`config.mk`:
```
export PLATFORM = asap7
export DESIGN_NAME = rout_uart_tx
export DESIGN_NICKNAME = d
export VERILOG_FILES = /design/src/rtl/rout_uart_tx_pkg.sv /design/src/rtl/rout_fifo.sv /design/src/rtl/rout_uart_tx.sv
export SDC_FILE = /design/constraint.sdc
export NUM_CORES = 1
export LEC_CHECK = 0
export BUFFER_PORTS_ARGS = -buffer_cell BUFx2_ASAP7_75t_R
export CORE_ASPECT_RATIO = 1.5
export CORE_UTILIZATION = 50
export CORNER = BC
export DETAILED_ROUTE_END_ITERATION = 8
export GPL_TIMING_DRIVEN = 0
export PLACE_DENSITY = 0.7
export SYNTH_ARGS = -nofsm -noshare
export SYNTH_HDL_FRONTEND = slang
export SYNTH_SLANG_ARGS = --single-unit
```
`constraint.sdc`:
```
# times in ps, capacitances in fF
create_clock -name clk -period 260 [get_ports clk]
set_input_delay 26 -clock clk [delete_from_list [all_inputs] [get_ports clk]]
set_output_delay 26 -clock clk [all_outputs]
set_load 5 [all_outputs]
```
`src/rtl/rout_uart_tx_pkg.sv`:
```
// Shared definitions for the routa serial transmitter.
// FSM encoding and default bit timing.
package rout_uart_tx_pkg;

  localparam int unsigned DEF_CLKS_PER_BIT = 4;
  localparam int unsigned WORD_W           = 16;

  typedef enum logic [1:0] {
    ST_IDLE  = 2'd0,
    ST_START = 2'd1,
    ST_DATA  = 2'd2,
    ST_STOP  = 2'd3
  } tx_state_e;

endpackage

```
`src/rtl/rout_fifo.sv`:
```
// Word buffer between the routa port and the shifter.
// Full/empty reflect pre-edge occupancy only.
module rout_fifo #(
  parameter int unsigned DEPTH = 2,
  parameter int unsigned WIDTH = 16
) (
  input  logic             clk,
  input  logic             reset,
  input  logic             push,
  input  logic [WIDTH-1:0] push_data,
  input  logic             pop,
  output logic [WIDTH-1:0] pop_data,
  output logic             full,
  output logic             empty
);

  localparam int unsigned AW =
    (DEPTH > 1) ? $clog2(DEPTH) : 1;
  localparam logic [AW:0] FULL_CNT =
    (AW+1)'(DEPTH);
  localparam logic [AW-1:0] LAST_PTR =
    AW'(DEPTH - 1);

  logic [WIDTH-1:0] mem_q [DEPTH];
  logic [AW-1:0]    wr_ptr_q, wr_ptr_d;
  logic [AW-1:0]    rd_ptr_q, rd_ptr_d;
  logic [AW:0]      count_q, count_d;
  logic             do_push, do_pop;

  assign full     = (count_q == FULL_CNT);
  assign empty    = (count_q == '0);
  assign do_push  = push && !full;
  assign do_pop   = pop && !empty;
  assign pop_data = mem_q[rd_ptr_q];

  // Pointer and occupancy updates; pointers wrap at DEPTH.
  always_comb begin
    wr_ptr_d = wr_ptr_q;
    rd_ptr_d = rd_ptr_q;
    count_d  = count_q;
    if (do_push) begin
      wr_ptr_d = (wr_ptr_q == LAST_PTR) ?
        '0 : wr_ptr_q + 1'b1;
    end
    if (do_pop) begin
      rd_ptr_d = (rd_ptr_q == LAST_PTR) ?
        '0 : rd_ptr_q + 1'b1;
    end
    unique case ({do_push, do_pop})
      2'b10:   count_d = count_q + 1'b1;
      2'b01:   count_d = count_q - 1'b1;
      default: count_d = count_q;
    endcase
  end

  // Control state register.
  always_ff @(posedge clk or posedge reset) begin
    if (reset) begin
      wr_ptr_q <= '0;
      rd_ptr_q <= '0;
      count_q  <= '0;
    end else begin
      wr_ptr_q <= wr_ptr_d;
      rd_ptr_q <= rd_ptr_d;
      count_q  <= count_d;
    end
  end

  // Storage needs no reset; occupancy guards reads.
  always_ff @(posedge clk) begin
    if (do_push) begin
      mem_q[wr_ptr_q] <= push_data;
    end
  end

endmodule

```
`src/rtl/rout_uart_tx.sv`:
```
// Serialises 16-bit routa words as two 8N1 bytes,
// high byte first, with a small input FIFO.
module rout_uart_tx
  import rout_uart_tx_pkg::*;
#(
  parameter int unsigned CLKS_PER_BIT = DEF_CLKS_PER_BIT,
  parameter int unsigned FIFO_DEPTH   = 2
) (
  input  logic              clk,
  input  logic              reset,
  input  logic [WORD_W-1:0] in_data,
  input  logic              in_valid,
  output logic              in_ready,
  output logic              tx,
  output logic              busy,
  output logic [7:0]        word_count
);

  localparam logic [7:0] LAST_TICK =
    8'(CLKS_PER_BIT - 1);

  tx_state_e         state_q, state_d;
  logic [7:0]        cnt_q, cnt_d;
  logic [2:0]        bit_idx_q, bit_idx_d;
  logic              hi_sel_q, hi_sel_d;
  logic [WORD_W-1:0] shift_q, shift_d;
  logic [7:0]        wcnt_q, wcnt_d;

  logic              fifo_pop;
  logic              fifo_full;
  logic              fifo_empty;
  logic [WORD_W-1:0] fifo_data;
  logic [7:0]        cur_byte;
  logic              tick;
  logic              tx_bit;

  rout_fifo #(
    .DEPTH (FIFO_DEPTH),
    .WIDTH (WORD_W)
  ) u_fifo (
    .clk       (clk),
    .reset     (reset),
    .push      (in_valid),
    .push_data (in_data),
    .pop       (fifo_pop),
    .pop_data  (fifo_data),
    .full      (fifo_full),
    .empty     (fifo_empty)
  );

  assign tick     = (cnt_q == LAST_TICK);
  assign cur_byte = hi_sel_q ?
    shift_q[15:8] : shift_q[7:0];

  assign in_ready   = !fifo_full;
  assign tx         = tx_bit;
  assign busy       = (state_q != ST_IDLE) || !fifo_empty;
  assign word_count = wcnt_q;

  // Next-state, line level and FIFO pop for the framer.
  always_comb begin
    state_d   = state_q;
    cnt_d     = cnt_q;
    bit_idx_d = bit_idx_q;
    hi_sel_d  = hi_sel_q;
    shift_d   = shift_q;
    wcnt_d    = wcnt_q;
    fifo_pop  = 1'b0;
    tx_bit    = 1'b1;
    unique case (state_q)
      ST_IDLE: begin
        if (!fifo_empty) begin
          fifo_pop  = 1'b1;
          shift_d   = fifo_data;
          hi_sel_d  = 1'b1;
          cnt_d     = '0;
          bit_idx_d = '0;
          state_d   = ST_START;
        end
      end
      ST_START: begin
        tx_bit = 1'b0;
        if (tick) begin
          cnt_d     = '0;
          bit_idx_d = '0;
          state_d   = ST_DATA;
        end else begin
          cnt_d = cnt_q + 8'd1;
        end
      end
      ST_DATA: begin
        tx_bit = cur_byte[bit_idx_q];
        if (tick) begin
          cnt_d = '0;
          if (bit_idx_q == 3'd7) begin
            state_d = ST_STOP;
          end else begin
            bit_idx_d = bit_idx_q + 3'd1;
          end
        end else begin
          cnt_d = cnt_q + 8'd1;
        end
      end
      ST_STOP: begin
        tx_bit = 1'b1;
        if (tick) begin
          cnt_d     = '0;
          bit_idx_d = '0;
          if (hi_sel_q) begin
            hi_sel_d = 1'b0;
            state_d  = ST_START;
          end else begin
            wcnt_d = wcnt_q + 8'd1;
            if (!fifo_empty) begin
              fifo_pop = 1'b1;
              shift_d  = fifo_data;
              hi_sel_d = 1'b1;
              state_d  = ST_START;
            end else begin
              state_d = ST_IDLE;
            end
          end
        end else begin
          cnt_d = cnt_q + 8'd1;
        end
      end
    endcase
  end

  // Framer state; reset abandons any word in flight.
  always_ff @(posedge clk or posedge reset) begin
    if (reset) begin
      state_q   <= ST_IDLE;
      cnt_q     <= '0;
      bit_idx_q <= '0;
      hi_sel_q  <= 1'b0;
      shift_q   <= '0;
      wcnt_q    <= '0;
    end else begin
      state_q   <= state_d;
      cnt_q     <= cnt_d;
      bit_idx_q <= bit_idx_d;
      hi_sel_q  <= hi_sel_d;
      shift_q   <= shift_d;
      wcnt_q    <= wcnt_d;
    end
  end

endmodule

```
`asap7_excerpts/config.mk`:
```
# Some lines of asap7/config.mk
# The design's config.mk overrides what is set with ?=.
export DONT_USE_CELLS          = *x1p*_ASAP7* *xp*_ASAP7*
export DONT_USE_CELLS          += SDF* ICG*
export MIN_ROUTING_LAYER       ?= M2
export MIN_CLK_ROUTING_LAYER   ?= M4
export MAX_ROUTING_LAYER       ?= M7
```
`asap7_excerpts/tech.lef`:
```
# Some lines of asap7/lef/asap7_tech_1x_201209.lef
LAYER M2
  TYPE ROUTING ;
  DIRECTION HORIZONTAL ;
  WIDTH 0.018 ;
  PITCH 0.045 0.036 ;
END M2
LAYER M3
  TYPE ROUTING ;
  DIRECTION VERTICAL ;
  PITCH 0.036 ;
  WIDTH 0.018 ;
END M3
LAYER M4
  TYPE ROUTING ;
  DIRECTION HORIZONTAL ;
  PITCH 0.048 ;
  WIDTH 0.024 ;
END M4
LAYER M5
  TYPE ROUTING ;
  DIRECTION VERTICAL ;
  PITCH 0.048 ;
  WIDTH 0.024 ;
END M5
LAYER M6
  TYPE ROUTING ;
  DIRECTION HORIZONTAL ;
  PITCH 0.064 ;
  WIDTH 0.032 ;
END M6
LAYER M7
  TYPE ROUTING ;
  DIRECTION VERTICAL ;
  PITCH 0.064 ;
  WIDTH 0.032 ;
  TYPE ROUTING ;
  DIRECTION VERTICAL ;
END M7
# Some lines of asap7/lef/asap7sc7p5t_28_R_1x_220121a.lef
SITE asap7sc7p5t
  CLASS CORE ;
  SIZE 0.054 BY 0.270 ;
END asap7sc7p5t
```
`asap7_excerpts/setRC.tcl`:
```
# Some lines of asap7/setRC.tcl
# kohm/um and fF/um, for estimates until the routed wires are extracted.
set_layer_rc -layer M2 -resistance 4.62311E-02 -capacitance 1.84542E-01
set_layer_rc -layer M3 -resistance 3.63251E-02 -capacitance 1.53955E-01
set_layer_rc -layer M4 -resistance 2.03083E-02 -capacitance 1.89434E-01
set_layer_rc -layer M5 -resistance 1.93005E-02 -capacitance 1.71593E-01
set_layer_rc -layer M6 -resistance 1.18619E-02 -capacitance 1.76146E-01
set_layer_rc -layer M7 -resistance 1.25311E-02 -capacitance 1.47030E-01
set_wire_rc -signal -resistance 3.23151E-02 -capacitance 1.73323E-01
set_wire_rc -clock -resistance 5.13971E-02 -capacitance 1.44549E-01
```
`asap7_excerpts/cells.lib`:
```
/* An excerpt, not the whole library; the values are those that the flow read. It holds, for a
   selection of cell families, the type with the most total area after synthesis (run 1). It also
   covers part of the worst setup path after layout (run 1). Delay tables are given for some arcs of
   that path, cut to the rows and columns near its slews and loads. Of an arc's conditions, only
   those that set its delay on the path are kept. Units and nominal conditions, the same in each
   file, are given once. Other cells, attributes and tables are omitted. */
/* asap7/lib/NLDM/asap7sc7p5t_INVBUF_RVT_FF_nldm_220122.lib.gz */
library (asap7sc7p5t_INVBUF_RVT_FF_nldm_211120) {
  delay_model : table_lookup;
  capacitive_load_unit (1,ff);
  leakage_power_unit : "1pW";
  time_unit : "1ps";
  voltage_unit : "1V";
  nom_temperature : 0;
  nom_voltage : 0.77;
  operating_conditions (PVT_0P77V_0C) {
    process : 1;
    temperature : 0;
    voltage : 0.77;
  }
  lu_table_template (delay_template_7x7_x1) {
    variable_1 : input_net_transition;
    variable_2 : total_output_net_capacitance;
  }
  cell (BUFx6f_ASAP7_75t_R) {
    area : 0.1458;
    pin (Y) {
      direction : output;
      function : "A";
      max_capacitance : 184.32;
      timing () {
        related_pin : "A";
        timing_sense : positive_unate;
        timing_type : combinational;
        cell_fall (delay_template_7x7_x1) {
          index_1 ("5, 10, 20");
          index_2 ("2.88, 5.76");
          values ( \
            "11.6621, 13.293", \
            "13.3651, 14.9841", \
            "16.4406, 18.0847" \
          );
        }
      }
    }
    pin (A) {
      direction : input;
      capacitance : 1.33316;
    }
  }
}
/* asap7/lib/NLDM/asap7sc7p5t_OA_RVT_FF_nldm_211120.lib.gz */
library (asap7sc7p5t_OA_RVT_FF_nldm_211120) {
  lu_table_template (delay_template_7x7_x1) {
    variable_1 : input_net_transition;
    variable_2 : total_output_net_capacitance;
  }
  cell (OA211x2_ASAP7_75t_R) {
    area : 0.11664;
    pin (Y) {
      direction : output;
      function : "(A1 * B * C) + (A2 * B * C)";
      max_capacitance : 92.16;
      timing () {
        related_pin : "B";
        timing_sense : positive_unate;
        timing_type : combinational;
        when : "(A1 * A2 * C)";
        cell_fall (delay_template_7x7_x1) {
          index_1 ("10, 20");
          index_2 ("1.44, 2.88, 5.76");
          values ( \
            "27.1545, 30.0301, 34.6137", \
            "30.2822, 33.1619, 37.7473" \
          );
        }
      }
    }
    pin (A1) {
      direction : input;
      capacitance : 0.541166;
    }
    pin (A2) {
      direction : input;
      capacitance : 0.570419;
    }
    pin (B) {
      direction : input;
      capacitance : 0.437017;
    }
    pin (C) {
      direction : input;
      capacitance : 0.447261;
    }
  }
  cell (OA21x2_ASAP7_75t_R) {
    area : 0.10206;
    leakage_power () {
      value : 118.393;
    }
    pin (Y) {
      direction : output;
      function : "(A1 * B) + (A2 * B)";
      max_capacitance : 92.16;
      timing () {
        related_pin : "A2";
        timing_sense : positive_unate;
        timing_type : combinational;
        cell_fall (delay_template_7x7_x1) {
          index_1 ("5, 10");
          index_2 ("1.44, 2.88, 5.76");
          values ( \
            "16.8908, 19.3758, 23.4994", \
            "18.2879, 20.7219, 24.8418" \
          );
        }
      }
    }
    pin (A1) {
      direction : input;
      capacitance : 0.618357;
    }
    pin (A2) {
      direction : input;
      capacitance : 0.64849;
    }
    pin (B) {
      direction : input;
      capacitance : 0.636321;
    }
  }
}
/* asap7/lib/NLDM/asap7sc7p5t_SIMPLE_RVT_FF_nldm_211120.lib.gz */
library (asap7sc7p5t_SIMPLE_RVT_FF_nldm_250407) {
  lu_table_template (delay_template_7x7) {
    variable_1 : input_net_transition;
    variable_2 : total_output_net_capacitance;
  }
  cell (AND4x1_ASAP7_75t_R) {
    area : 0.10206;
    pin (Y) {
      direction : output;
      function : "(A * B * C * D)";
      max_capacitance : 46.08;
      timing () {
        related_pin : "A";
        timing_sense : positive_unate;
        timing_type : combinational;
        cell_fall (delay_template_7x7) {
          index_1 ("5, 10, 20, 40");
          index_2 ("0.72, 1.44, 2.88");
          values ( \
            "10.3775, 12.2922, 15.7825", \
            "12.0153, 13.9315, 17.4311", \
            "14.4995, 16.4886, 20.0408", \
            "17.7807, 19.836, 23.4686" \
          );
        }
      }
    }
    pin (A) {
      direction : input;
      capacitance : 0.65759;
    }
    pin (B) {
      direction : input;
      capacitance : 0.613859;
    }
    pin (C) {
      direction : input;
      capacitance : 0.612111;
    }
    pin (D) {
      direction : input;
      capacitance : 0.630056;
    }
  }
  cell (NAND2x1_ASAP7_75t_R) {
    area : 0.08748;
    cell_leakage_power : 73.0228;
    leakage_power () {
      value : 73.0228;
    }
    pin (Y) {
      direction : output;
      function : "(!A) + (!B)";
      max_capacitance : 46.08;
      timing () {
        related_pin : "A";
        timing_sense : negative_unate;
        timing_type : combinational;
        cell_fall (delay_template_7x7) {
          index_1 ("5, 10, 20, 40");
          index_2 ("0.72, 1.44, 2.88");
          values ( \
            "5.66927, 7.16922, 10.1039", \
            "6.52672, 8.19198, 11.166", \
            "7.63134, 9.55224, 12.9468", \
            "8.94421, 11.3913, 15.4823" \
          );
        }
      }
    }
    pin (A) {
      direction : input;
      capacitance : 1.07898;
    }
    pin (B) {
      direction : input;
      capacitance : 1.08055;
    }
  }
  cell (OR4x1_ASAP7_75t_R) {
    area : 0.10206;
    pin (Y) {
      direction : output;
      function : "(A) + (B) + (C) + (D)";
      max_capacitance : 46.08;
      timing () {
        related_pin : "D";
        timing_sense : positive_unate;
        timing_type : combinational;
        cell_fall (delay_template_7x7) {
          index_1 ("5, 10");
          index_2 ("0.72, 1.44, 2.88");
          values ( \
            "25.4774, 28.3551, 33.0621", \
            "26.2724, 29.148, 33.85" \
          );
        }
      }
    }
    pin (A) {
      direction : input;
      capacitance : 0.65693;
    }
    pin (B) {
      direction : input;
      capacitance : 0.613645;
    }
    pin (C) {
      direction : input;
      capacitance : 0.612334;
    }
    pin (D) {
      direction : input;
      capacitance : 0.630443;
    }
  }
}
/* asap7/lib/NLDM/asap7sc7p5t_SEQ_RVT_FF_nldm_220123.lib */
library (asap7sc7p5t_SEQ_RVT_FF_nldm_220123) {
  lu_table_template (delay_template_7x7) {
    variable_1 : input_net_transition;
    variable_2 : total_output_net_capacitance;
  }
  cell (DFFASRHQNx1_ASAP7_75t_R) {
    area : 0.37908;
    leakage_power () {
      value : 190.671;
    }
    pin (QN) {
      direction : output;
      function : "IQN";
      max_capacitance : 46.08;
      timing () {
        related_pin : "CLK";
        timing_sense : non_unate;
        timing_type : rising_edge;
        cell_rise (delay_template_7x7) {
          index_1 ("5, 10, 20");
          index_2 ("2.88, 5.76, 11.52");
          values ( \
            "46.3054, 55.9834, 72.4464", \
            "47.8334, 57.5094, 74.0094", \
            "50.5411, 60.2201, 76.7139" \
          );
        }
      }
    }
    pin (CLK) {
      direction : input;
      capacitance : 0.503152;
    }
    pin (D) {
      direction : input;
      capacitance : 0.623429;
    }
    pin (RESETN) {
      direction : input;
      capacitance : 0.802909;
    }
    pin (SETN) {
      direction : input;
      capacitance : 1.16446;
    }
    ff (IQN,IQNN) {
      clear : "!SETN";
      clocked_on : "CLK";
      next_state : "!D";
      preset : "!RESETN";
    }
  }
}
```
# Cells and area after synthesis (run 1), for the excerpt's cell types
[synth_cell_usage]
columns = ["cell", "n", "area_um2"]
rows = [
  ["DFFASRHQNx1", 42, 15.921],
  ["NAND2x1", 49, 4.287],
  ["OA21x2", 42, 4.287],
  ["OA211x2", 9, 1.050],
  ["OR4x1", 6, 0.612],
  ["BUFx6f", 2, 0.292],
  ["AND4x1", 2, 0.204],
  ["types not in the excerpt (28)", 226, 25.967],
  ["total", 378, 52.619],
]

# Worst setup path after layout (run 1), arc by arc
# Extracted parasitics: loads include the wires, and delays are computed at the effective capacitance, not at the whole load.
[layout_launch]
path_type = "flip-flop to output port"
launch_clock_arrival_ps = 46.4
[layout_path_arcs]
columns = ["cell", "pins", "edges", "input_wire_delay_ps", "input_transition_ps", "output_load_fF", "cell_delay_ps"]
rows = [
  ["DFFASRHQNx1", "CLK to QN", "rise to rise", 0.0, 18.5, 3.90, 53.4],
  ["BUFx6f", "A to Y", "rise to rise", 0.4, 34.4, 5.84, 19.5],
  ["NAND2x1", "A to Y", "rise to fall", 0.3, 10.1, 1.46, 8.1],
  ["OA211x2", "B to Y", "fall to fall", 0.4, 13.8, 0.75, 26.9],
  ["OR4x1", "D to Y", "fall to fall", 0.1, 9.4, 0.88, 26.8],
  ["AND4x1", "A to Y", "fall to fall", 0.1, 11.2, 0.77, 12.4],
  ["OA21x2", "A2 to Y", "fall to fall", 0.1, 6.6, 1.62, 17.6],
  ["BUFx6f", "A to Y", "fall to fall", 0.2, 8.9, 5.18, 14.0],
]
[layout_capture]
arrival_time_ps = 227.2
required_time_ps = 234.0
setup_slack_ps = 6.8

==> impl_results.md, run 1 <==
* Final max-slew violation count at 0
* Synth-to-layout area growth at 18.9%
* Placer's final routability congestion estimate at 0.564
* Post-route DRC violation count at 0
* Worst Setup Path Type: flip-flop to primary output
* Detail Placement HPWL at 670 um
* CTS H-tree depth at 3
* Arr. time, crit path at 227 ps
* Cell occurring most often along the worst timing path: BUFx6f_ASAP7_75t_R
* WP data required at 234 ps
* Cell taking the most area after synthesis: DFFASRHQNx1_ASAP7_75t_R
* Worst slew pin tran at 253 ps
* Layout cell share with drive strength beyond 1 at 32.9%
* Fraction of synthesized cell area in xor and xnor cells at 4.05%
* Std-Cell Rows at 46
* Largest net degree at the start of global routing at 43
* Worst setup path start: hi_sel_q
* Power consumption at 1.30 mW
* Worst slew margin relative to its limit at 21.0%
* Total vias in the final route at 3446
* Number of I/O pins at 30
* Cell area reported after detailed placement at 59.2 um2
* Buf+Inv Stages, Crit Path at 2
* Number of violations of the max-capacitance limit at 0
* # setup viols final at 0
* Worst r2r dst: shift_q[9]
* Die ar. at 151 um2
* Fraction of synthesis flops using an asynchronous set or reset pin at 56.8%
* Ant diodes at 0
* Total gr overflow at 0
* Via density per instance at 5.98
* Total leakage power at 37.2 nW
* Worst setup SP type: flip-flop
* Clock latency on the worst-skew pair at 47 ps
* Timing-limited maximum frequency at 3.95 GHz
* Number of port buffers at 29
* Minimum clock period after layout at 253 ps
* P per Cell Area at 20900 nW/um2
* Clock root buffer: BUFx4_ASAP7_75t_R
* Number of global-route vias before repair at 3372
* Worst Reg2Reg Path Length in Cells at 6
* Share of synthesized cell area in full adder, half adder and majority cells at 0%
* CTS Sinks at 74
* RSZ-0062 raised after global routing: false
* Post-Layout Inst Area at 62.5 um2
* Nets at 498
* Slack of the worst reg-to-reg path at 32 ps
* Maximum root-to-sink buffer count at 2
* Top-count cell post-synth: NAND2x1_ASAP7_75t_R
* Share of the synthesized area in compound gates (AO/OA/AOI/OAI) at 20.4%
* Number of library cell types mapped by synthesis at 35
* GR Util All Layers at 7.86%
* Synth warnings at 1
* Worst-path cell chain: BUFx6f, NAND2x1, OA211x2, OR4x1, AND4x1, OA21x2, BUFx6f
* Largest delay contributor family on the critical path: flip-flops
* Critical Path End: tx
* Clock buffers created by TritonCTS at 9
* First-pass GRT wire length at 1510 um
* Share of the synthesized area in the top cell type at 30.3%
* CP Depth at 7
* Drt initial violations at 52
* RR Startpoint: cnt_q[4]
* Critical Path Fanout Max at 5
* Mean routed wirelength per cell at 1.57 um
* Clock slew at the register clock pins of the worst setup and hold paths at 19 ps
* Combinational family with the most area after synthesis: compound AO/OA/AOI/OAI gates
* Die boundary height at 14.6 um
* Worst-case clock skew at 3.35 ps
* Routed WL at 904 um
* Share of synthesized area occupied by flip-flops and latches at 48.0%
* HP Class: input pin to flip-flop
* CTS tree: done
* Primary flip-flop cell chosen by synthesis mapping: DFFASRHQNx1_ASAP7_75t_R
* Die Width at 10.4 um
* First-pass detailed-route iteration total at 3
* Number of instances in the synthesized netlist at 378
* Portion of the clock cycle consumed by the worst path in the final layout at 97.4%
* Fraction of the mapped netlist area in simple logic gates at 20.4%
* Leading cell types by total area after synthesis: DFFASRHQNx1_ASAP7_75t_R (30%), DFFHQNx1_ASAP7_75t_R (18%), NAND2x1_ASAP7_75t_R (8.1%)
* Post-synthesis cell area at 52.6 um2
* Core region area at 103 um2
* Initial standard-cell utilization of the core at 50.9%
* Most numerous cell types in the synthesized netlist: NAND2x1_ASAP7_75t_R (49), INVx1_ASAP7_75t_R (45), AO21x1_ASAP7_75t_R (42), DFFASRHQNx1_ASAP7_75t_R (42), OA21x2_ASAP7_75t_R (42)
* Number of flip-flops and latches in the synthesized netlist at 74
* Aggregate negative setup slack at 0 ps
* Average instance area after synthesis at 0.139 um2
* Startpoint of the most critical hold path: in_data[15]
* Antenna Violating Nets Remaining at 0
* Maximum ir drop on the vdd rail at 5.00 mV
* Count of final hold-check violations at 0
* Run status: finished clean
* Slowest-stage cell, CP: DFFASRHQNx1_ASAP7_75t_R
* Worst Setup End Kind: primary output
* Max incr delay on CP at 53 ps
==> logic make-up (layout without fill, tap and decap cells) <==
kind of cell	count (synthesis)	after routing
buffers and inverters	66	131
xor gates and xnor gates	13	13
other	1	42
and+or+nand+nor	116	116
AOI/OAI and AO/OA	108	108
DFF	74	74
==> through the flow <==
stage	instances	setup WS [ps]	utilization (%)	hold slack, ps
floorplan	419	52.1	-	29.6
global placement	540	35.6	57.3	41.7
detailed placement	540	34.9	57.3	42.1
CTS	572	0.379	60.1	2.61
global route	576	0.671	60.6	0.987
finish	576	6.75	60.6	3.14
==> layout by cell type (no fill, tap or decap), drive strengths merged <==
master,netlist,final
XNOR2,12,12
INV,46,50
AND4,3,3
AND2,4,4
OA21,42,42
XOR2,1,1
AND5,1,1
OR4,8,8
OR5,2,2
DFFASRHQN,42,42
AOI21,4,4
AND3,18,18
OAI21,9,9
NAND3,2,2
OR2,2,2
OR3,6,6
AO21,42,42
NOR2,21,21
OA211,9,9
TIEHI,1,42
DFFHQN,32,32
NAND2,49,49
AO32,2,2
BUF,20,81
==> worst reg2reg max path, stage delays in order, from the launching register on <==
cell and delay, ps:
DFFASRHQNx1_ASAP7_75t_R 56, AND4x2_ASAP7_75t_R 35, AND5x1_ASAP7_75t_R 42, OAI21x1_ASAP7_75t_R 29, BUFx6f_ASAP7_75t_R 27, NAND2x1_ASAP7_75t_R 11
OA21x2_ASAP7_75t_R 17
==> worst min path at each step <==
| stage | to | cells past startpoint |
|---|---|---|
| finish | u_fifo.mem_q[0][15] | 3 |
| global route | u_fifo.mem_q[0][8] | 3 |
| CTS | u_fifo.mem_q[0][11] | 3 |
| detailed placement | word_count[7] | 2 |
| global placement | word_count[7] | 2 |
| floorplan | u_fifo.mem_q[0][0] | 1 |
==> registers in the layout (all words and copies together), names as in the netlist <==
name and cells:
u_fifo.wr_ptr_q 1, word_count 8, state_q 2, cnt_q 8, hi_sel_q 1, u_fifo.rd_ptr_q 1, shift_q 16, u_fifo.count_q 2
bit_idx_q 3, u_fifo.mem_q 32
==> timing repair <==
item,CTS,global route
resized for setup,2,6
gates cloned,0,1
pin swaps,0,10
hold buffers,16,0
hold endpoints to repair,25,0
setup endpoints to repair,1,1
setup buffers,0,3
==> power breakdown <==
part           switching, mW  internal, mW
Combinational          0.201         0.208
Clock                  0.156         0.132
Sequential            0.0593         0.548
==> cell type report <==
class | count | area [um2]
Fill cell | 563 | 40.7
Buffer | 20 | 1.76
Sequential cell | 74 | 25.3
Inverter | 46 | 2.03
Clock inverter | 4 | 0.321
Tie cell | 42 | 1.84
Tap cell | 92 | 2.68
Multi-Input combinational cell | 237 | 23.6
Clock buffer | 12 | 1.34
Timing Repair Buffer | 49 | 3.70
==> per-layer routing <==
metal  vias to the layer above  track usage [%]  wire (um)
M1                        1403                -          -
M2                        1884             14.8        323
M3                         137             18.4        515
M4                          22             1.99         43
M5                           0             2.58         22
M6                           0                0          0
M7                           -                0          0
(Power assumes the default switching activity.)
==> run 2: changes to the inputs <==
==> constraint.sdc (replaced) <==
# times in ps, capacitances in fF
create_clock -name clk -period 309 [get_ports clk]
set_input_delay 30.9 -clock clk [delete_from_list [all_inputs] [get_ports clk]]
set_output_delay 30.9 -clock clk [all_outputs]
set_load 5 [all_outputs]
==> run 2 against run 1 <==
Effect of this change: register-to-register slack improved by 49 ps; global-route usage hardly changed; final area shrank 0.82%; sequential share of layout area up 0.33 points; non-clock buffer count down 4; core utilization is 0.49 points lower; die area did not move; setup slack improved by 32 ps; critical path depth unchanged; sequential cell count did not move; clock skew down 0.19 ps; combinational power decreased by 16%; critical endpoint unchanged.
==> impl_results.md, run 2 (synthesis results as in run 1) <==
* Run status: finished clean
* Worst Setup Path Type: flip-flop to primary output
* Number of global-route vias before repair at 3368 (-0.12%)
* Maximum root-to-sink buffer count at 2 (unchanged)
* Core region area at 103 um2 (unchanged)
* Worst-case hold slack at 8.07 ps (+4.92 ps)
* Die Width at 10.4 um (unchanged)
* WP data required at 278 ps (+44 ps)
* Worst setup SP type: flip-flop
* Worst Setup End Kind: primary output
* Worst r2r dst: shift_q[9]
* Slack of the worst reg-to-reg path at 80 ps (+49 ps)
* Clock root buffer: BUFx4_ASAP7_75t_R
* GR Util All Layers at 7.86% (about the same)
* M2 layer wirelength in the final routing at 320 um (-0.93%)
* Clock buffers created by TritonCTS at 9 (unchanged)
* Total vias in the final route at 3399 (-1.4%)
* Number of violations of the max-capacitance limit at 0 (unchanged)
* Std-Cell Rows at 46 (unchanged)
* Portion of the clock cycle consumed by the worst path in the final layout at 87.4%
* M4 WL at 42 um (-2.3%)
* Worst slew pin tran at 250 ps (-2.91 ps)
* Power consumption at 1.10 mW (-16%)
* Critical Path Fanout Max at 10 (+5)
* Detail Placement HPWL at 670 um (unchanged)
* Number of buffers added for setup after CTS at 0 (unchanged)
* # setup viols final at 0 (unchanged)
* Ant diodes at 0 (unchanged)
* First-pass detailed-route iteration total at 3 (unchanged)
* Slowest-stage cell, CP: DFFASRHQNx1_ASAP7_75t_R
* Clock latency on the worst-skew pair at 47 ps (about the same)
* Filler Cell Count at 567 (+0.71%)
* Timing-limited maximum frequency at 3.70 GHz
* Max incr delay on CP at 46 ps (-7 ps)
* Post-route DRC violation count at 0 (unchanged)
* Maximum ir drop on the vdd rail at 4.21 mV (-16%)
* Via density per instance at 5.94 (-0.67%)
* Total gr overflow at 0 (unchanged)
* Wire length on M3 at 510 um (-0.97%)
* Registers with the highest flip-flop counts: u_fifo.mem_q (32), shift_q (16)
* Post-route setup slack at 38.8 ps (+32.1 ps)
* Die boundary height at 14.6 um (unchanged)
* HP Class: input pin to flip-flop
* Layout cell share with drive strength beyond 1 at 32.3% (-0.56 points)
* Initial standard-cell utilization of the core at 50.9% (unchanged)
* Largest net degree at the start of global routing at 43 (unchanged)
* Minimum clock period after layout at 270 ps
* Commonest non-fill, non-tap cell in the layout: BUFx2_ASAP7_75t_R
* Worst setup path start: hi_sel_q
* Largest reg by FF count: u_fifo.mem_q
* Routed WL at 895 um (-1.0%)
* Final max-slew violation count at 0 (unchanged)
* RR Startpoint: cnt_q[4]
* Antenna Violating Nets Remaining at 0 (unchanged)
* CTS H-tree depth at 3 (unchanged)
* Total leakage power at 36.3 nW (-2.6%)
* Worst-path cell chain: BUFx2, NAND2x1, OA211x2, OR4x1, AND4x1, OA21x2, BUFx2
* Pre-CTS worst setup slack at 83.9 ps (+49.0 ps)
* First-pass GRT wire length at 1510 um (about the same)
* Drt initial violations at 70 (+35%)
* Cell occurring most often along the worst timing path: BUFx2_ASAP7_75t_R
* Mean routed wirelength per cell at 1.56 um (-0.30%)
* Placer's final routability congestion estimate at 0.564 (unchanged)
* Number of I/O pins at 30 (unchanged)
* Die ar. at 151 um2 (unchanged)
* Worst Reg2Reg Path Length in Cells at 6 (unchanged)
* Arr. time, crit path at 239 ps (+12 ps)
* Worst-case clock skew at 3.16 ps (-0.190 ps)
* Aggregate negative setup slack at 0 ps (unchanged)
* Worst slew margin relative to its limit at 21.9% (+0.91 points)
* Most used cells in the layout excluding fill and tap cells: BUFx2_ASAP7_75t_R (61), NAND2x1_ASAP7_75t_R (49), INVx1_ASAP7_75t_R (45)
* Count of final hold-check violations at 0 (unchanged)
* Area of combinational cells with multiple inputs at 23.6 um2 (unchanged)
* Critical Path End: tx
* Largest register FFs at 32 (unchanged)
* Nets at 494 (-0.80%)
* Final core utilization at 60.1% (-0.49 points)
* CTS Sinks at 74 (unchanged)
* Number of port buffers at 29 (unchanged)
* Clock slew at the register clock pins of the worst setup and hold paths at 19 ps (about the same)
* Synth-to-layout area growth at 17.9%
* P per Cell Area at 17700 nW/um2 (-15%)
* Reg area at 25.3 um2 (unchanged)
* RSZ-0062 raised after global routing: false
* CTS tree: done
## run 2: cell types whose count changed in the layout (fill, tap and decap cells not counted)
| cell | change |
|---|---|
| BUFx2_ASAP7_75t_R | +3 |
| BUFx3_ASAP7_75t_R | -5 |
| BUFx6f_ASAP7_75t_R | -2 |
## run 2: stage by stage
stage,cells,cell area [um2]
floorplan,419,54.4
global placement,540,59.2
detailed placement,540,59.2
CTS,572,62.0
global route,572,62.0
finish,572,62.0
## run 2: worst min-delay path by stage
stage	slack, ps	start	end	cells after the start
2_1_floorplan	34	in_data[0]	u_fifo.mem_q[0][0]	1
3_3_place_gp	42	word_count[7]	word_count[7]	2
3_5_place_dp	42	word_count[7]	word_count[7]	2
4_1_cts	8	in_data[11]	u_fifo.mem_q[0][11]	3
5_1_grt	6	in_data[8]	u_fifo.mem_q[0][8]	3
6_report	8	in_data[15]	u_fifo.mem_q[0][15]	3
## run 2: per-layer routing
| metal | vias up | global-route usage [%] | share of wire [%] |
|---|---|---|---|
| M3 | 128 | 18.4 | 57 |
| M2 | 1854 | 14.8 | 36 |
| M5 | 0 | 2.58 | 2.5 |
| M6 | 0 | 0 | 0 |
| M7 | - | 0 | 0 |
| M4 | 22 | 1.99 | 4.7 |
| M1 | 1395 | - | - |
## run 2: area by class of cell
cell class / count / share of cell area, %
Buffer: 20 / 2.70
Tie cell: 42 / 2.96
Clock inverter: 4 / 0.517
Timing Repair Buffer: 45 / 5.29
Clock buffer: 12 / 2.16
Tap cell: 92 / 4.32
Multi-Input combinational cell: 237 / 38.1
Sequential cell: 74 / 40.7
Inverter: 46 / 3.27
## run 2: critical path: cells and delay by family (launching register included)
| kind | cells | cell delay (ps) |
|---|---|---|
| AND/OR/NAND/NOR | 3 | 50 |
| buffers and inverters | 2 | 50 |
| flip-flops | 1 | 46 |
| AO/OA/AOI/OAI | 2 | 44 |
## run 2: what timing repair did
action	4_1_cts	5_1_grt
gates resized for setup	0	0
hold buffers	16	0
hold endpoints to repair	16	0
## run 2: report_power, final
group | switching (mW) | total (mW) | internal (mW)
clock | 0.131 | 0.242 | 0.111
sequential | 0.0499 | 0.511 | 0.461
combinational | 0.169 | 0.344 | 0.175
total | 0.350 | 1.10 | 0.747
==> run 3: changes to the inputs <==
--- a/config.mk
+++ b/config.mk
@@ -12,6 +12,8 @@
 export DETAILED_ROUTE_END_ITERATION = 8
 export GPL_TIMING_DRIVEN = 0
 export PLACE_DENSITY = 0.7
+export RECOVER_POWER = 50
+export REMOVE_ABC_BUFFERS = 1
 export SYNTH_ARGS = -nofsm -noshare
 export SYNTH_HDL_FRONTEND = slang
 export SYNTH_SLANG_ARGS = --single-unit
==> run 3 against run 2 <==
Effect of this change: cell count fell by 3.3%; sequential power increased by 1%; non-clock buffer count shrank 20; die area is the same; via count fell by 3.7%; sequential cell count stayed put; final area shrank 2.2%; register-to-register slack got worse by 41 ps; largest cell class unchanged; largest power group unchanged.
==> impl_results.md, run 3 (synthesis results as in run 1) <==
* Antenna Violating Nets Remaining at 0 (unchanged)
* Worst slew margin relative to its limit at 16.7% (-5.1 points)
* Maximum ir drop on the vdd rail at 4.84 mV (+15%)
* Routed WL at 816 um (-8.8%)
* Number of violations of the max-capacitance limit at 0 (unchanged)
* Detail Placement HPWL at 553 um (-17%)
* Layout cell share with drive strength beyond 1 at 29.1% (-3.2 points)
* Worst r2r dst: shift_q[3]
* Portion of the clock cycle consumed by the worst path in the final layout at 94.9% (+7.4 points)
* CTS H-tree depth at 3 (unchanged)
* Most used cells in the layout excluding fill and tap cells: NAND2x1_ASAP7_75t_R (49), BUFx2_ASAP7_75t_R (47), INVx1_ASAP7_75t_R (46)
* Total vias in the final route at 3272 (-3.7%)
* Clock root buffer: BUFx4_ASAP7_75t_R
* Worst-case clock skew at 2.70 ps (-0.456 ps)
* RR Startpoint: hi_sel_q
* Total leakage power at 34.5 nW (-4.9%)
* Number of I/O pins at 30 (unchanged)
* Final core utilization at 58.8% (-1.3 points)
* Final max-slew violation count at 0 (unchanged)
* WP data required at 278 ps (about the same)
* Std-Cell Rows at 46 (unchanged)
* Nets at 475 (-3.8%)
* Via density per instance at 5.92 (-0.43%)
* First-pass detailed-route iteration total at 3 (unchanged)
* Startpoint of the most critical hold path: in_data[4]
* Synth-to-layout area growth at 15.3%
* Ant diodes at 0 (unchanged)
* RSZ-0062 raised after global routing: false
* Worst setup path start: hi_sel_q
* GR Util All Layers at 7.00% (-0.86 points)
* Largest register FFs at 32 (unchanged)
* Worst Setup Path Type: flip-flop to primary output
* Reg area at 25.3 um2 (unchanged)
* Worst Setup End Kind: primary output
* Die Width at 10.4 um (unchanged)
* Post-route DRC violation count at 0 (unchanged)
* Arr. time, crit path at 262 ps (+23 ps)
* CTS Sinks at 74 (unchanged)
* Mean routed wirelength per cell at 1.48 um (-5.7%)
* Die boundary height at 14.6 um (unchanged)
* Clock slew at the register clock pins of the worst setup and hold paths at 17 ps (-2 ps)
* Total gr overflow at 0 (unchanged)
* Largest reg by FF count: u_fifo.mem_q
* Run status: finished clean
* Slack of the worst reg-to-reg path at 40 ps (-41 ps)
* Number of buffers added for setup after CTS at 0 (unchanged)
* Minimum clock period after layout at 293 ps (+22.9 ps)
* Hold-critical path endpoint: u_fifo.mem_q[0][4]
* Core region area at 103 um2 (unchanged)
* Worst Reg2Reg Path Length in Cells at 4 (-2)
* Commonest non-fill, non-tap cell in the layout: NAND2x1_ASAP7_75t_R
* Aggregate negative setup slack at 0 ps (unchanged)
* Maximum root-to-sink buffer count at 2 (unchanged)
* Clock latency on the worst-skew pair at 47 ps (about the same)
* P per Cell Area at 18200 nW/um2 (+3.0%)
* CTS tree: done
* Post-route setup slack at 15.9 ps (-22.9 ps)
* Worst setup SP type: flip-flop
* Timing-limited maximum frequency at 3.41 GHz (-7.8%)
* Pre-CTS worst setup slack at 9.74 ps (-74.2 ps)
* Area of combinational cells with multiple inputs at 23.7 um2 (+0.49%)
* Hold Path Depth at 3 (unchanged)
* Largest net degree at the start of global routing at 43 (unchanged)
* Critical Path Fanout Max at 21 (+11)
* Clock buffers created by TritonCTS at 9 (unchanged)
* Number of global-route vias before repair at 3214 (-4.6%)
* Number of port buffers at 29 (unchanged)
* Count of final hold-check violations at 0 (unchanged)
* Die ar. at 151 um2 (unchanged)
* Initial standard-cell utilization of the core at 50.9% (unchanged)
* Placer's final routability congestion estimate at 0.598 (+6.0%)
* Worst slew pin tran at 266 ps (+16.5 ps)
* Registers with the highest flip-flop counts: u_fifo.mem_q (32), shift_q (16)
* HP Class: input pin to flip-flop
* # setup viols final at 0 (unchanged)
* Worst-case hold slack at 8.67 ps (+0.601 ps)
* Drt initial violations at 56 (-20%)
* First-pass GRT wire length at 1380 um (-8.9%)
* Filler Cell Count at 575 (+1.4%)
==> run 3: cell types whose count changed in the layout (fill, tap and decap cells not counted) <==
| cell | change |
|---|---|
| INVx5_ASAP7_75t_R | -1 |
| BUFx4f_ASAP7_75t_R | +1 |
| INVx1_ASAP7_75t_R | +1 |
| BUFx3_ASAP7_75t_R | -2 |
| BUFx2_ASAP7_75t_R | -14 |
| INVx2_ASAP7_75t_R | -1 |
| INVx3_ASAP7_75t_R | -3 |
| BUFx12_ASAP7_75t_R | +1 |
| OAI21x1_ASAP7_75t_R | +1 |
| BUFx6f_ASAP7_75t_R | -2 |
==> run 3: area by class of cell <==
type / count / area share (%)
Timing Repair Buffer: 45 / 5.41
Multi-Input combinational cell: 238 / 39.1
Sequential cell: 74 / 41.6
Tap cell: 92 / 4.42
Clock buffer: 16 / 3.10
Inverter: 46 / 3.32
Tie cell: 42 / 3.03
==> run 3: routing by layer <==
layer	up-vias	wire length (um)	part of all wire, %	GRT usage, %
M3	88	440	54	15.5
M7	-	0	0	0
M5	0	25	3.1	2.75
M1	1359	-	-	-
M2	1800	308	38	13.4
M4	25	41	5.0	2.33
M6	0	0	0	0
==> run 3: worst max-delay path, cell delays in order, from the launching register on <==
cell and delay (ps):
DFFASRHQNx1_ASAP7_75t_R 95, NAND2x1_ASAP7_75t_R 9, OA211x2_ASAP7_75t_R 31, OR4x1_ASAP7_75t_R 26, AND4x1_ASAP7_75t_R 14, OA21x2_ASAP7_75t_R 17, BUFx2_ASAP7_75t_R 19
==> run 3: timing repair <==
item                                   4_1_cts  5_1_grt
gates resized for setup                      0        0
hold buffers                                16        0
setup endpoints to repair                    0        9
endpoints found under the hold margin       16        0
==> run 3: worst max-delay path by stage <==
stage	cells after the start	endpoint
2_1_floorplan	3	u_fifo.rd_ptr_q
3_3_place_gp	3	u_fifo.rd_ptr_q
3_5_place_dp	3	u_fifo.rd_ptr_q
4_1_cts	3	u_fifo.rd_ptr_q
5_1_grt	6	tx
6_report	6	tx
==> run 3: power by group <==
group / switching [mW] / leakage (nW) / total, mW / internal [mW]
Clock: 0.121 / 1.49 / 0.265 / 0.144
Sequential: 0.0555 / 9.82 / 0.517 / 0.462
Combinational: 0.159 / 23.2 / 0.324 / 0.165
==> run 3: stage by stage <==
| stage | cell area, um2 | cells | power, mW |
|---|---|---|---|
| 6_report | 60.7 | 553 | 1.11 |
| 5_1_grt | 60.7 | 553 | 1.14 |
| 4_1_cts | 60.6 | 552 | 1.11 |
| 3_5_place_dp | 57.5 | 520 | 0.844 |
| 3_3_place_gp | 57.5 | 520 | 0.841 |
| 2_1_floorplan | 52.7 | 399 | 0.807 |
